File: config.mk
export PLATFORM = ihp-sg13g2
export DESIGN_NAME = yutorina_fetch_unit
export DESIGN_NICKNAME = d
export VERILOG_FILES = /design/src/rtl/yutorina_fetch_unit.sv
export SDC_FILE = /design/constraint.sdc
export NUM_CORES = 1
export LEC_CHECK = 0
export BUFFER_PORTS_ARGS = -buffer_cell sg13g2_buf_2
export CAP_MARGIN = 20
export CORE_UTILIZATION = 40
export CTS_CLUSTER_DIAMETER = 100
export DETAILED_ROUTE_END_ITERATION = 8
export GPL_TIMING_DRIVEN = 0
export PLACE_DENSITY = 0.72
export SYNTH_ARGS = -nofsm -noshare
export SYNTH_HDL_FRONTEND = slang
export SYNTH_SLANG_ARGS = --single-unit
export TNS_END_PERCENT = 1
File: constraint.sdc
create_clock -name clock -period 3.2 [get_ports clock]
set_input_delay 0.64 -clock clock [delete_from_list [all_inputs] [get_ports clock]]
set_output_delay 0.64 -clock clock [all_outputs]
set_load 0.1 [all_outputs]
File: src/rtl/yutorina_fetch_unit.sv
// Instruction fetch stage with a small prefetch queue.
// Issues one SPM read per cycle while queue credit allows, captures the word a
// cycle later together with its PC, and hands entries to decode over
// valid/ready. A redirect flushes queued and in-flight words and restarts fetch.
//
// Ports:
//   clock, reset          stage clock, asynchronous active-high reset
//   spm_read_data         SPM word, valid the cycle after its address
//   spm_read_address      low SPM_ADDR_WIDTH bits of fetch_pc (combinational)
//   spm_read_enable       a fetch is issued this cycle (combinational)
//   redirect_enable/pc    flush and restart fetch at redirect_pc
//   if_ready              decode accepts the head entry
//   if_valid/pc/instruction  head entry presented to decode
//   fetch_pc              next word address to be fetched (registered)
module yutorina_fetch_unit #(
  parameter int unsigned WORD_WIDTH     = 32,
  parameter int unsigned ADDR_WIDTH     = 30,
  parameter int unsigned SPM_ADDR_WIDTH = 12,
  parameter int unsigned DEPTH          = 2,
  parameter logic [ADDR_WIDTH-1:0] RESET_PC = '0,
  parameter logic [WORD_WIDTH-1:0] NOP_WORD = '0
) (
  input  logic                      clock,
  input  logic                      reset,
  input  logic [WORD_WIDTH-1:0]     spm_read_data,
  output logic [SPM_ADDR_WIDTH-1:0] spm_read_address,
  output logic                      spm_read_enable,
  input  logic                      redirect_enable,
  input  logic [ADDR_WIDTH-1:0]     redirect_pc,
  input  logic                      if_ready,
  output logic                      if_valid,
  output logic [ADDR_WIDTH-1:0]     if_pc,
  output logic [WORD_WIDTH-1:0]     if_instruction,
  output logic [ADDR_WIDTH-1:0]     fetch_pc
);

  localparam int unsigned CW = $clog2(DEPTH + 1);
  localparam int unsigned PW = $clog2(DEPTH);
  localparam int unsigned SW = CW + 1;

  logic [ADDR_WIDTH-1:0] pc_q    [DEPTH];
  logic [WORD_WIDTH-1:0] instr_q [DEPTH];
  logic [PW-1:0]         head;
  logic [PW-1:0]         tail;
  logic [CW-1:0]         count;
  logic                  inflight;
  logic [ADDR_WIDTH-1:0] tag_pc;

  logic pop;
  logic push;
  logic issue;
  logic has_entry;

  // Circular pointer advance; DEPTH need not be a power of two.
  function automatic logic [PW-1:0] next_ptr(input logic [PW-1:0] p);
    return (32'(p) == DEPTH - 1) ? '0 : p + PW'(1);
  endfunction

  assign has_entry = (count != '0);
  assign if_valid  = has_entry & ~redirect_enable;
  assign pop       = if_valid & if_ready;
  assign push      = inflight & ~redirect_enable;

  // Credit rule: queued + in-flight words never exceed DEPTH after a pop.
  assign issue = ~reset & ~redirect_enable &
                 ((SW'(count) + SW'(inflight)) < (SW'(DEPTH) + SW'(pop)));

  assign spm_read_enable  = issue;
  assign spm_read_address = fetch_pc[SPM_ADDR_WIDTH-1:0];

  assign if_pc          = has_entry ? pc_q[head] : RESET_PC;
  assign if_instruction = if_valid ? instr_q[head] : NOP_WORD;

  // Control state: fetch PC, response tag, occupancy and pointers.
  always_ff @(posedge clock or posedge reset) begin
    if (reset) begin
      fetch_pc <= RESET_PC;
      tag_pc   <= RESET_PC;
      inflight <= 1'b0;
      count    <= '0;
      head     <= '0;
      tail     <= '0;
    end else if (redirect_enable) begin
      // Pending response and all queued words are dropped.
      fetch_pc <= redirect_pc;
      inflight <= 1'b0;
      count    <= '0;
      head     <= '0;
      tail     <= '0;
    end else begin
      if (issue) begin
        fetch_pc <= fetch_pc + ADDR_WIDTH'(1);
        tag_pc   <= fetch_pc;
      end
      inflight <= issue;
      if (push) tail <= next_ptr(tail);
      if (pop)  head <= next_ptr(head);
      count <= count + CW'(push) - CW'(pop);
    end
  end

  // Queue storage; contents are qualified by count, so no reset is needed.
  always_ff @(posedge clock) begin
    if (push) begin
      pc_q[tail]    <= tag_pc;
      instr_q[tail] <= spm_read_data;
    end
  end

endmodule

# == Yosys cells after proc, flatten, opt, wreduce, memory -nomap -nowiden ==
# Memory sizes are Yosys's and may differ from the RTL's.
# Index checks and enable logic that the tools add are counted.
# totals
register_bits,65
ram_bits,124
out_inout_bits,106
elab_cells,42
mem_count,2
# op_classes
addsub,7
order_cmp,1
muxes,14
bitwise,7
reduce_logical,5
# mem_list
memory,depth,word_bits,read_ports,rd_clocked_by_memory_dff,wr,line_no,rtl
instr_q,2,32,1,0,1,42,logic [WORD_WIDTH-1:0] instr_q [DEPTH];
pc_q,2,30,1,0,1,41,logic [ADDR_WIDTH-1:0] pc_q [DEPTH];
# ops
cell,count
30-bit two-way mux,3
32-bit two-way mux,1
"30-bit by 1-bit adder with 30-bit output, second input constant",1
1-bit two-way mux,9
2-bit nonzero test,4
1-bit bitwise AND,5
2-bit by 1-bit adder with 3-bit output,1
"2-bit by 1-bit adder with 3-bit output, first input constant",1
3-bit < comparator,1
"1-bit adder, second input constant",2
2-bit by 1-bit adder with 2-bit output,1
2-bit two-way mux,1
1-bit inverter,2
2-bit AND reduction,1
2-bit by 1-bit subtractor with 2-bit output,1

# == Logic depth before layout (Yosys ltp) ==
# Gate-level depths: netlist (run 1).
# depth
ltp_word,8
mapped_depth,9

# == Least setup slack after synthesis (run 1) ==
# Ideal clock, no wire load.
# synth_timing
path_type,input port to output port
from,input redirect_enable
to,output if_instruction[10]
arrival_time_ns,1.708
required_ns,2.560
slack_ns,0.852
cell_stages,5
cell_sequence,buf_2 -> or2_1 -> buf_1 -> buf_1 -> nor2_1
# synth_between
elab_chain_len,3
# synth_lines
item,line_no,rtl
start: declaration,28,"input logic redirect_enable,"
1-bit inverter (no line),--,
1-bit bitwise AND,60,assign if_valid = has_entry & ~redirect_enable;
32-bit two-way mux,72,assign if_instruction = if_valid ? instr_q[head] : NOP_WORD;
end: declaration,33,"output logic [WORD_WIDTH-1:0] if_instruction,"
# No other way between the ends.

# == Worst setup path in the final report (run 1) ==
# layout_timing
from,register head
to,output if_pc[15]
# layout_between
elab_chain_len,2
# layout_lines
item,line_no,rtl
start: declaration,43,logic [PW-1:0] head;
start signal: assignment,97,if (pop) head <= next_ptr(head);
memory 2 x 30 bit,--,
30-bit two-way mux,71,assign if_pc = has_entry ? pc_q[head] : RESET_PC;
end: declaration,32,"output logic [ADDR_WIDTH-1:0] if_pc,"
# No other way between the ends.

==> summary.md, run 1 <==
| Metric | Value |
|---|---|
| Required time worst endpoint | 2.56 ns |
| Commonest non-fill, non-tap cell in the layout | dfrbpq_1 |
| Reg-to-Reg End | fetch_pc[29] |
| DR vias | 6442 |
| Relative slew slack | 88.2% |
| Largest net degree at the start of global routing | 17 |
| Number of gates resized after cts | 0 |
| Slew @ Worst Pin | 0.296 ns |
| R2r startpoint | fetch_pc[0] |
| Final WL | 33.2 mm |
| Routability cong. | 0.545 |
| Worst R2R Setup Slack | 1.39 ns |
| CTS root buf | buf_8 |
| Fin. Hold Viols | 0 |
| Diode count | 0 |
| Tap cells | 0 |
| Leak pwr | around 1300 nW |
| Post-Syn Area | 16000 sq um |
| Startpoint types | flip-flop |
| Die Span X | 235 um |
| Drt pass-1 iters | 4 |
| Die Height | roughly 230 um |
| Post-synthesis cell count | 790 |
| Layout cell share with drive strength beyond 1 | 19.9% |
| Hold Path End | tag_pc[19] |
| I/O Buffers | 170 |
| Pins over their fanout limit | 1 |
| Seq/Total Area, Yosys | 58.0% |
| Area Overhead vs Synth | 27.3% |
| Max Freq | approximately 0.38 GHz |
| Starting Density | between 40% and 50% |
| Crit path DAT | 2.02 ns |
| PnR worst setup slack | 0.535 ns |
| Hold_buf cts | 0 |
| Commonest cells after routing, fill and taps aside | dfrbpq_1, buf_2, mux2_1 |
| Pre-CTS setup slack | between 0.6 and 0.7 ns |
| Hold Path Origin | tag_pc[19] |
| Max IR drop VDD | 4540 uV |
| Postcts setup bufs | 0 |
| Synthesis Warnings | 1 |
| Failing checks | fanout limit |
| WHS | 0.301 ns |
| Worst skew pair latency | 0.37 ns |
| Avg WL per Cell | around 28 um |
| Netlist cell types | 28 |
| Vias per cell | 5.41 |
| Detail Placement HPWL | between 20 and 30 mm |
| GRT Util Overall | 8.02% |
| Design area | 20300 sq um |
| Core area | 39200 sq um |
| Initial antenna violation count | 0 |
| Crit Path Max Fanout | 8 |
| Clk_skew | 0.00289 ns |
| Fin crit period | 2.66 ns |
| Max cap viols | 0 |
| # clock sinks | 189 |
| Seq cells post-synth | 189 |
| IO Pins | 172 |
| First-pass GRT wire length | 50.5 mm |
| Final slew viol count | 0 |
| Mapped Avg Cell Area | 20.2 sq um |
| Htree depth | 5 |
| Die footprint | between 50000 and 60000 sq um |
| Remaining Overflow, GRT | 0 |
| WS Path Type | flip-flop to primary output |
| Iter 0 DRT Violations | 241 |
| Setup violators final | 0 |
| Vias in the first global route | 7106 |
| Period utilization | a little over four fifths |
| Worst R2R Path Depth | 10 |
| CTS Buf Count | 49 |
| Final setup TNS | 0 ns |
| DRC | 0 |
| Crit end category | primary output |
| Placed Area | 18800 sq um |
| PD cells | between 300 and 400 nW/um^2 |
| Row Count | 52 |
| CTS tree | built |
| Post-route ant nets | 0 |
| Clk slew on worst S/H paths | 0.03 ns |
| Max Root-Sink Buffers | 3 |
| Top_reg_cell synth | dfrbpq_1 |
| Layout Nets | 1256 |
| Unrepaired setup endpoints after global routing | false |
| WHS Path Cells | 2 |
| Min-delay worst type | flip-flop to flip-flop |
| Status | finished, violations left |
| Tot Pwr | approximately 0.0079 W |
## critical path, stage by stage, from the launching register on
cell and delay (ns):
dfrbpq_1 0.17, buf_1 0.21, buf_1 0.18, buf_1 0.23, buf_1 0.17, buf_1 0.19, nand2_1 0.08, a21oi_1 0.16
buf_2 0.27
## through the flow
step           instances  util (%)
2_1_floorplan        913         -
3_3_place_gp        1083      47.0
3_5_place_dp        1139      48.0
4_1_cts             1191      51.9
5_1_grt             1191      51.9
6_report            1191      51.9
## state kept, by name (all words and copies together) (netlist names)
register and flops:
instr_q 64, pc_q 60, fetch_pc 30, tag_pc 30, count 2, head 1, inflight 1, tail 1
## cells in the mapped netlist (3+ instances only)
cell type | n | area (sq um)
buf_4 | 4 | 58.1
nor2b_1 | 35 | 318
nand2_1 | 77 | 559
mux2_1 | 144 | 2610
nor4_2 | 3 | 65.3
nor2_1 | 41 | 298
o21ai_1 | 44 | 399
dfrbpq_1 | 189 | 9260
xor2_1 | 8 | 116
nand4_1 | 7 | 76.2
nor3_1 | 11 | 99.8
and4_1 | 3 | 43.5
buf_1 | 57 | 414
or2_1 | 4 | 36.3
nand3_1 | 5 | 45.4
nor4_1 | 5 | 54.4
nand2b_1 | 32 | 290
buf_2 | 6 | 54.4
xnor2_1 | 23 | 334
inv_1 | 17 | 92.5
a21oi_1 | 65 | 590
## final cells by class
cell class | instances | area [sq um]
fillers | 2137 | 18800
clock inverters | 3 | 16.3
clock buffers | 49 | 1500
inverters | 17 | 92.5
plain buffers | 69 | 573
tie cells | 124 | 900
repair buffers | 226 | 1950
flip-flops and latches | 189 | 9260
multi-input cells | 514 | 6030
## logic make-up after synthesis
| kind of cell | after synthesis | synth area share [%] |
|---|---|---|
| AO/OA/AOI/OAI | 111 | 6.33 |
| XOR/XNOR | 31 | 2.82 |
| other | 1 | 0.0455 |
| multiplexers | 144 | 16.4 |
| flip-flops | 189 | 58.0 |
| buffers and inverters | 86 | 4.17 |
| AND/OR/NAND/NOR | 228 | 12.3 |
## layer usage
layer	up-vias	part of all wire (%)	routed length, um	track usage [%]
Metal1	3497	-	-	-
Metal2	2890	54	17800	19.4
Metal3	53	46	15200	13.3
Metal4	2	0.56	185	0
Metal5	-	0.0090	3	0
## how the worst max path moves through the flow
stage | startpoint | to | slack [ns] | cells after the start
2_1_floorplan | redirect_enable | if_instruction[10] | 0.85 | 5
3_3_place_gp | reset | tag_pc[23] | 0.73 | 2
3_5_place_dp | redirect_enable | if_instruction[11] | 0.63 | 8
4_1_cts | head | if_pc[14] | 0.40 | 8
5_1_grt | head | if_pc[15] | 0.30 | 8
6_report | head | if_pc[15] | 0.54 | 8
## power breakdown
group / switching [W] / internal [W]
Sequential: 0.000268 / 0.00413
Combinational: 0.000765 / 0.000559
Clock: 0.000728 / 0.00149
Power figures use the tool's default switching activity.
==> run 2, diff against run 1 <==
- PLACE_DENSITY: 0.72 -> 0.74
- clock period: 3.2 -> 2.4 ns (I/O delays scaled with it)
==> summary.md, run 2 (synthesis gave the netlist of run 1 again) <==
| Metric | Value |
|---|---|
| Status | finished, violations left |
| Failing checks | fanout limit |
| Period utilization | between 90% and 100% |
| Die Span X | 235 um (unchanged) |
| I/O Buffers | 170 (unchanged) |
| Unrepaired setup endpoints after global routing | false |
| PnR worst setup slack | 0.229 ns (-0.306 ns) |
| Iter 0 DRT Violations | 246 (+2.1%) |
| Max Freq | 0.461 GHz |
| Area of the multi-input gates | 6040 sq um (+0.15%) |
| Crit end category | primary output |
| Final slew viol count | 0 (unchanged) |
| Top sig layer | Metal4 |
| Fin crit period | 2.17 ns |
| Initial antenna violation count | 0 (unchanged) |
| Drt pass-1 iters | 4 (unchanged) |
| Starting Density | 40.8% (unchanged) |
| Fin. Hold Viols | 0 (unchanged) |
| Commonest non-fill, non-tap cell in the layout | dfrbpq_1 |
| Post-route ant nets | 0 (unchanged) |
| Max reg flops | 64 (unchanged) |
| Final setup TNS | 0 ns (unchanged) |
| WL Metal2 | 17.0 mm (-4.4%) |
| Layout Nets | 1256 (unchanged) |
| GRT Util Overall | 7.84% (-0.18 points) |
| CTS tree | built |
| Slew @ Worst Pin | 0.299 ns (+0.00292 ns) |
| Row Count | 52 (unchanged) |
| Vias in the first global route | 7066 (-0.56%) |
| DR vias | 6387 (-0.85%) |
| CTS Buf Count | 49 (unchanged) |
| Pins over their fanout limit | 1 (unchanged) |
| Crit path DAT | 1.69 ns (-0.33 ns) |
| Avg WL per Cell | 27.2 um (-2.5%) |
| Max Root-Sink Buffers | 3 (unchanged) |
| CTS root buf | buf_8 |
| Tap cells | 0 (unchanged) |
| Setup violators final | 0 (unchanged) |
| Clk_skew | 0.00416 ns (+0.00127 ns) |
| Pre-CTS setup slack | 0.120 ns (-0.514 ns) |
| Worst skew pair latency | 0.37 ns (about the same) |
| Area Overhead vs Synth | 27.8% |
| Min-delay worst type | input pin to flip-flop |
| Metal4 WL | 403 um (+120%) |
| Clk slew on worst S/H paths | 0.03 ns (about the same) |
| # clock sinks | 189 (unchanged) |
| Remaining Overflow, GRT | 0 (unchanged) |
| Diode count | 0 (unchanged) |
| Startpoint types | flip-flop |
| Biggest register | instr_q |
| Layout cell share with drive strength beyond 1 | 20.4% (+0.50 points) |
| Commonest cells after routing, fill and taps aside | dfrbpq_1, buf_2, mux2_1 |
| Hold_buf cts | 0 (unchanged) |
| DRC | 0 (unchanged) |
| Crit Path Max Fanout | 8 (unchanged) |
| PD cells | 519 nW/um^2 (+33%) |
| Routability cong. | 0.542 (-0.50%) |
| Relative slew slack | 88.1% (-0.12 points) |
| Register area | 9260 sq um (about the same) |
| Required time worst endpoint | 1.92 ns (-0.64 ns) |
| Die footprint | 55100 sq um (unchanged) |
| First-pass GRT wire length | 49.4 mm (-2.2%) |
| WS Path Type | flip-flop to primary output |
| Die Height | 235 um (unchanged) |
| Fill count | 2153 (+0.75%) |
| IO Pins | 172 (unchanged) |
| WL Metal3 | 15.0 mm (-1.6%) |
| Core area | 39200 sq um (unchanged) |
| Biggest regs | instr_q: 64 flops, pc_q: 60 flops |
| Largest net degree at the start of global routing | 17 (unchanged) |
| Final WL | 32.4 mm (-2.5%) |
| Htree depth | 5 (unchanged) |
| Detail Placement HPWL | 25.5 mm (-1.9%) |
| Vias per cell | 5.36 (-0.85%) |
| Max cap viols | 0 (unchanged) |
| Leak pwr | 1310 nW (-0.50%) |
| Max IR drop VDD | 6000 uV (+32%) |
## run 2: metal layers
metal / up-vias / GRT usage [%]
Metal1: 3508 / -
Metal2: 2826 / 18.8
Metal3: 53 / 13.0
Metal4: 0 / 0.103
Metal5: - / 0
## run 2: final timing paths
| check | from | endpoint | slack [ns] | cells after the start |
|---|---|---|---|---|
| min | redirect_pc[24] | fetch_pc[24] | 0.27 | 3 |
| max in group asynchronous | reset | fetch_pc[14] | 1.17 | 6 |
| min reg2reg | tag_pc[19] | tag_pc[19] | 0.30 | 2 |
| max reg2reg | fetch_pc[1] | fetch_pc[29] | 0.63 | 9 |
| min in group asynchronous | reset | tail | 0.46 | 3 |
| max | head | if_pc[8] | 0.23 | 7 |
## run 2: critical path: stages (launching register included)
cell and delay, ns:
dfrbpq_2 0.26, buf_1 0.15, buf_2 0.17, buf_1 0.13
buf_1 0.19, nand2_1 0.09, a21oi_1 0.12, buf_4 0.21
## run 2: timing repair
item,in CTS,in global routing
cloned,0,0
resized for setup,3,12
setup buffers,0,0
endpoints found under the setup margin,32,31
## run 2: area by class of cell
type | instances | share of cell area (%)
sequential | 189 | 45.4
multi-input combinational | 514 | 29.6
timing repair buffer | 227 | 9.88
clock buffer | 49 | 7.37
tie | 124 | 4.41
buffer | 68 | 2.78
inverter | 17 | 0.454
clock inverter | 3 | 0.0801
## run 2: power breakdown
part           total [W]  switching (W)  internal [W]
clock network    0.00294       0.000960       0.00198
logic            0.00177        0.00102      0.000756
registers        0.00586       0.000353       0.00551
total             0.0106        0.00233       0.00824
## run 2: stage by stage
| stage | cells | power (W) | instance area (sq um) | util, % | hold slack [ns] |
|---|---|---|---|---|---|
| finish | 1191 | 0.0106 | 20400 | 52.1 | 0.272 |
| global route | 1191 | 0.0110 | 20400 | 52.1 | 0.240 |
| CTS | 1190 | 0.0106 | 20300 | 51.9 | 0.245 |
| detailed placement | 1139 | 0.00768 | 18800 | 48.0 | 0.296 |
| global placement | 1083 | 0.00758 | 18400 | 47.0 | 0.287 |
| floorplan | 913 | 0.00720 | 16900 | - | 0.272 |
==> run 3, diff against run 2 <==
==> constraint.sdc (replaced) <==
create_clock -name clock -period 2.4 [get_ports clock]
set_input_delay 0.72 -clock clock [delete_from_list [all_inputs] [get_ports clock]]
set_output_delay 0.72 -clock clock [all_outputs]
set_load 0.1 [all_outputs]
==> summary.md, run 3 (synthesis gave the netlist of run 1 again) <==
| Metric | Value |
|---|---|
| Iter 0 DRT Violations | 262 (+6.5%) |
| Layout Nets | 1256 (unchanged) |
| Worst skew pair latency | 0.37 ns (about the same) |
| Post-route ant nets | 0 (unchanged) |
| Max Root-Sink Buffers | 3 (unchanged) |
| Row Count | 52 (unchanged) |
| Final Non-Filler Cells | 1191 (unchanged) |
| Total net switching power | 0.00235 W (+0.91%) |
| Core area | 39200 sq um (unchanged) |
| Biggest regs | instr_q: 64 flops, pc_q: 60 flops |
| Status | finished, violations left |
| Failing checks | fanout limit |
| Commonest non-fill, non-tap cell in the layout | dfrbpq_1 |
| DR vias | 6372 (-0.23%) |
| Placed Cells | 1139 (unchanged) |
| Largest net degree at the start of global routing | 17 (unchanged) |
| Drt pass-1 iters | 4 (unchanged) |
| Final slew viol count | 0 (unchanged) |
| Worst R2R Path Depth | 9 (unchanged) |
| Tap cells | 0 (unchanged) |
| Final WL | 32.6 mm (+0.90%) |
| Period utilization | 97.9% (+7.5 points) |
| Fin. Hold Viols | 0 (unchanged) |
| Reg-to-Reg End | fetch_pc[29] |
| Die footprint | 55100 sq um (unchanged) |
| Placed Area | 18800 sq um (unchanged) |
| DRC | 0 (unchanged) |
| GRT Util Overall | 7.89% (+0.049 points) |
| Vias per cell | 5.35 (-0.23%) |
| Htree depth | 5 (unchanged) |
| Max Freq | 0.425 GHz (-7.6%) |
| Clk slew on worst S/H paths | 0.03 ns (about the same) |
| Max reg flops | 64 (unchanged) |
| Crit path DAT | 1.63 ns (-0.06 ns) |
| WL Metal2 | 17.5 mm (+3.2%) |
| Clock power share | 27.6% (-0.2 points) |
| Int Pwr | 0.00831 W (+0.77%) |
| Switching Fraction | 22.1% (+0.024 points) |
| Area Overhead vs Synth | 31.6% |
| IO Pins | 172 (unchanged) |
| Design area | 21000 sq um (+3.0%) |
| CTS tree | built |
| Clk_skew | 0.00347 ns (-0.000693 ns) |
| Die Height | 235 um (unchanged) |
| PD cells | 508 nW/um^2 (-2.1%) |
| R2r startpoint | fetch_pc[1] |
| Crit path from | redirect_enable |
| Starting Density | 40.8% (unchanged) |
| Required time worst endpoint | 1.68 ns (-0.24 ns) |
| Seq pwr share | 55.0% (-0.4 points) |
| Worst setup path endpoint | if_instruction[15] |
| Worst R2R Setup Slack | 0.55 ns (-0.08 ns) |
| Avg WL per Cell | 27.4 um (+0.90%) |
| Startpoint types | input pin |
| Logic gate share of total power | 17.4% (+0.6 points) |
| Fin util | 53.6% (+1.6 points) |
| Final setup TNS | 0 ns (unchanged) |
| # clock sinks | 189 (unchanged) |
| Diode count | 0 (unchanged) |
| Relative slew slack | 88.5% (+0.39 points) |
| CTS Buf Count | 49 (unchanged) |
| Vias in the first global route | 7097 (+0.44%) |
| Die Span X | 235 um (unchanged) |
| Max cap viols | 0 (unchanged) |
| Remaining Overflow, GRT | 0 (unchanged) |
| Max IR drop VDD | 6000 uV (about the same) |
| Layout cell share with drive strength beyond 1 | 22.3% (+1.9 points) |
| Detail Placement HPWL | 25.5 mm (unchanged) |
| Initial antenna violation count | 0 (unchanged) |
| Setup violators final | 0 (unchanged) |
| Biggest register | instr_q |
| Crit Path Max Fanout | 8 (unchanged) |
| CTS root buf | buf_8 |
| Routability cong. | 0.542 (unchanged) |
| Fin crit period | 2.35 ns (+0.179 ns) |
| WS Path Type | input pin to primary output |
| WL Metal3 | 14.9 mm (-0.67%) |
| WHS | 0.297 ns (+0.0247 ns) |
| Crit end category | primary output |
| Slew @ Worst Pin | 0.289 ns (-0.00982 ns) |
| Pins over their fanout limit | 1 (unchanged) |
| Min-delay worst type | flip-flop to flip-flop |
| Metal4 WL | 246 um (-39%) |
| Fill count | 2086 (-3.1%) |
| Commonest cells after routing, fill and taps aside | dfrbpq_1, mux2_1, buf_2 |
| Leak pwr | 1300 nW (-0.78%) |
| I/O Buffers | 170 (unchanged) |
| First-pass GRT wire length | 49.7 mm (+0.61%) |
## run 3: final cells by class
class | instances | area, sq um | area share, %
flip-flops and latches | 189 | 9260 | 44.1
multi-input cells | 514 | 6100 | 29.0
repair buffers | 228 | 2560 | 12.2
clock buffers | 49 | 1500 | 7.16
tie cells | 124 | 900 | 4.28
plain buffers | 67 | 568 | 2.70
inverters | 17 | 94.3 | 0.449
clock inverters | 3 | 16.3 | 0.0777
## run 3: worst max-delay path, stage by stage
cell and delay [ns]:
buf_2 0.08, buf_4 0.11, or2_2 0.20, buf_2 0.12
buf_2 0.13, nor2_1 0.13, buf_8 0.14
## run 3: worst min path at each step
stage,start,endpoint,slack [ns],cells past startpoint
2_1_floorplan,tag_pc[11],tag_pc[11],0.27,2
3_3_place_gp,tag_pc[14],tag_pc[14],0.29,2
3_5_place_dp,tag_pc[19],tag_pc[19],0.30,2
4_1_cts,tag_pc[19],tag_pc[19],0.30,2
5_1_grt,tag_pc[19],tag_pc[19],0.31,2
6_report,tag_pc[19],tag_pc[19],0.30,2
## run 3: metrics by stage
stage          total power, W  setup slack (ns)
6_report               0.0107            0.0498
5_1_grt                0.0111           -0.0308
4_1_cts                0.0107           -0.0364
3_5_place_dp          0.00768            -0.360
3_3_place_gp          0.00758            -0.140
2_1_floorplan         0.00720            -0.108
## run 3: what timing repair did
| action | CTS | global route |
|---|---|---|
| pin swaps | 1 | 0 |
| resized for setup | 60 | 54 |
| hold buffers | 0 | 0 |
| setup buffers | 1 | 0 |
| setup endpoints to repair | 62 | 58 |
## run 3: metal layers
| metal | track usage [%] | vias to the layer above | share of wire (%) |
|---|---|---|---|
| Metal5 | 0 | - | 0 |
| Metal4 | 0 | 0 | 0.75 |
| Metal3 | 13.1 | 50 | 46 |
| Metal2 | 19.1 | 2824 | 54 |
| Metal1 | - | 3498 | - |
## run 3: power groups by stage
stage	Combinational [W]	Sequential (W)	Clock (W)
after CTS	0.00182	0.00588	0.00299
after detailed placement	0.00177	0.00591	0
after global routing	0.00200	0.00594	0.00313
after floorplan	0.00126	0.00594	0
final	0.00186	0.00586	0.00294
after global placement	0.00171	0.00588	0
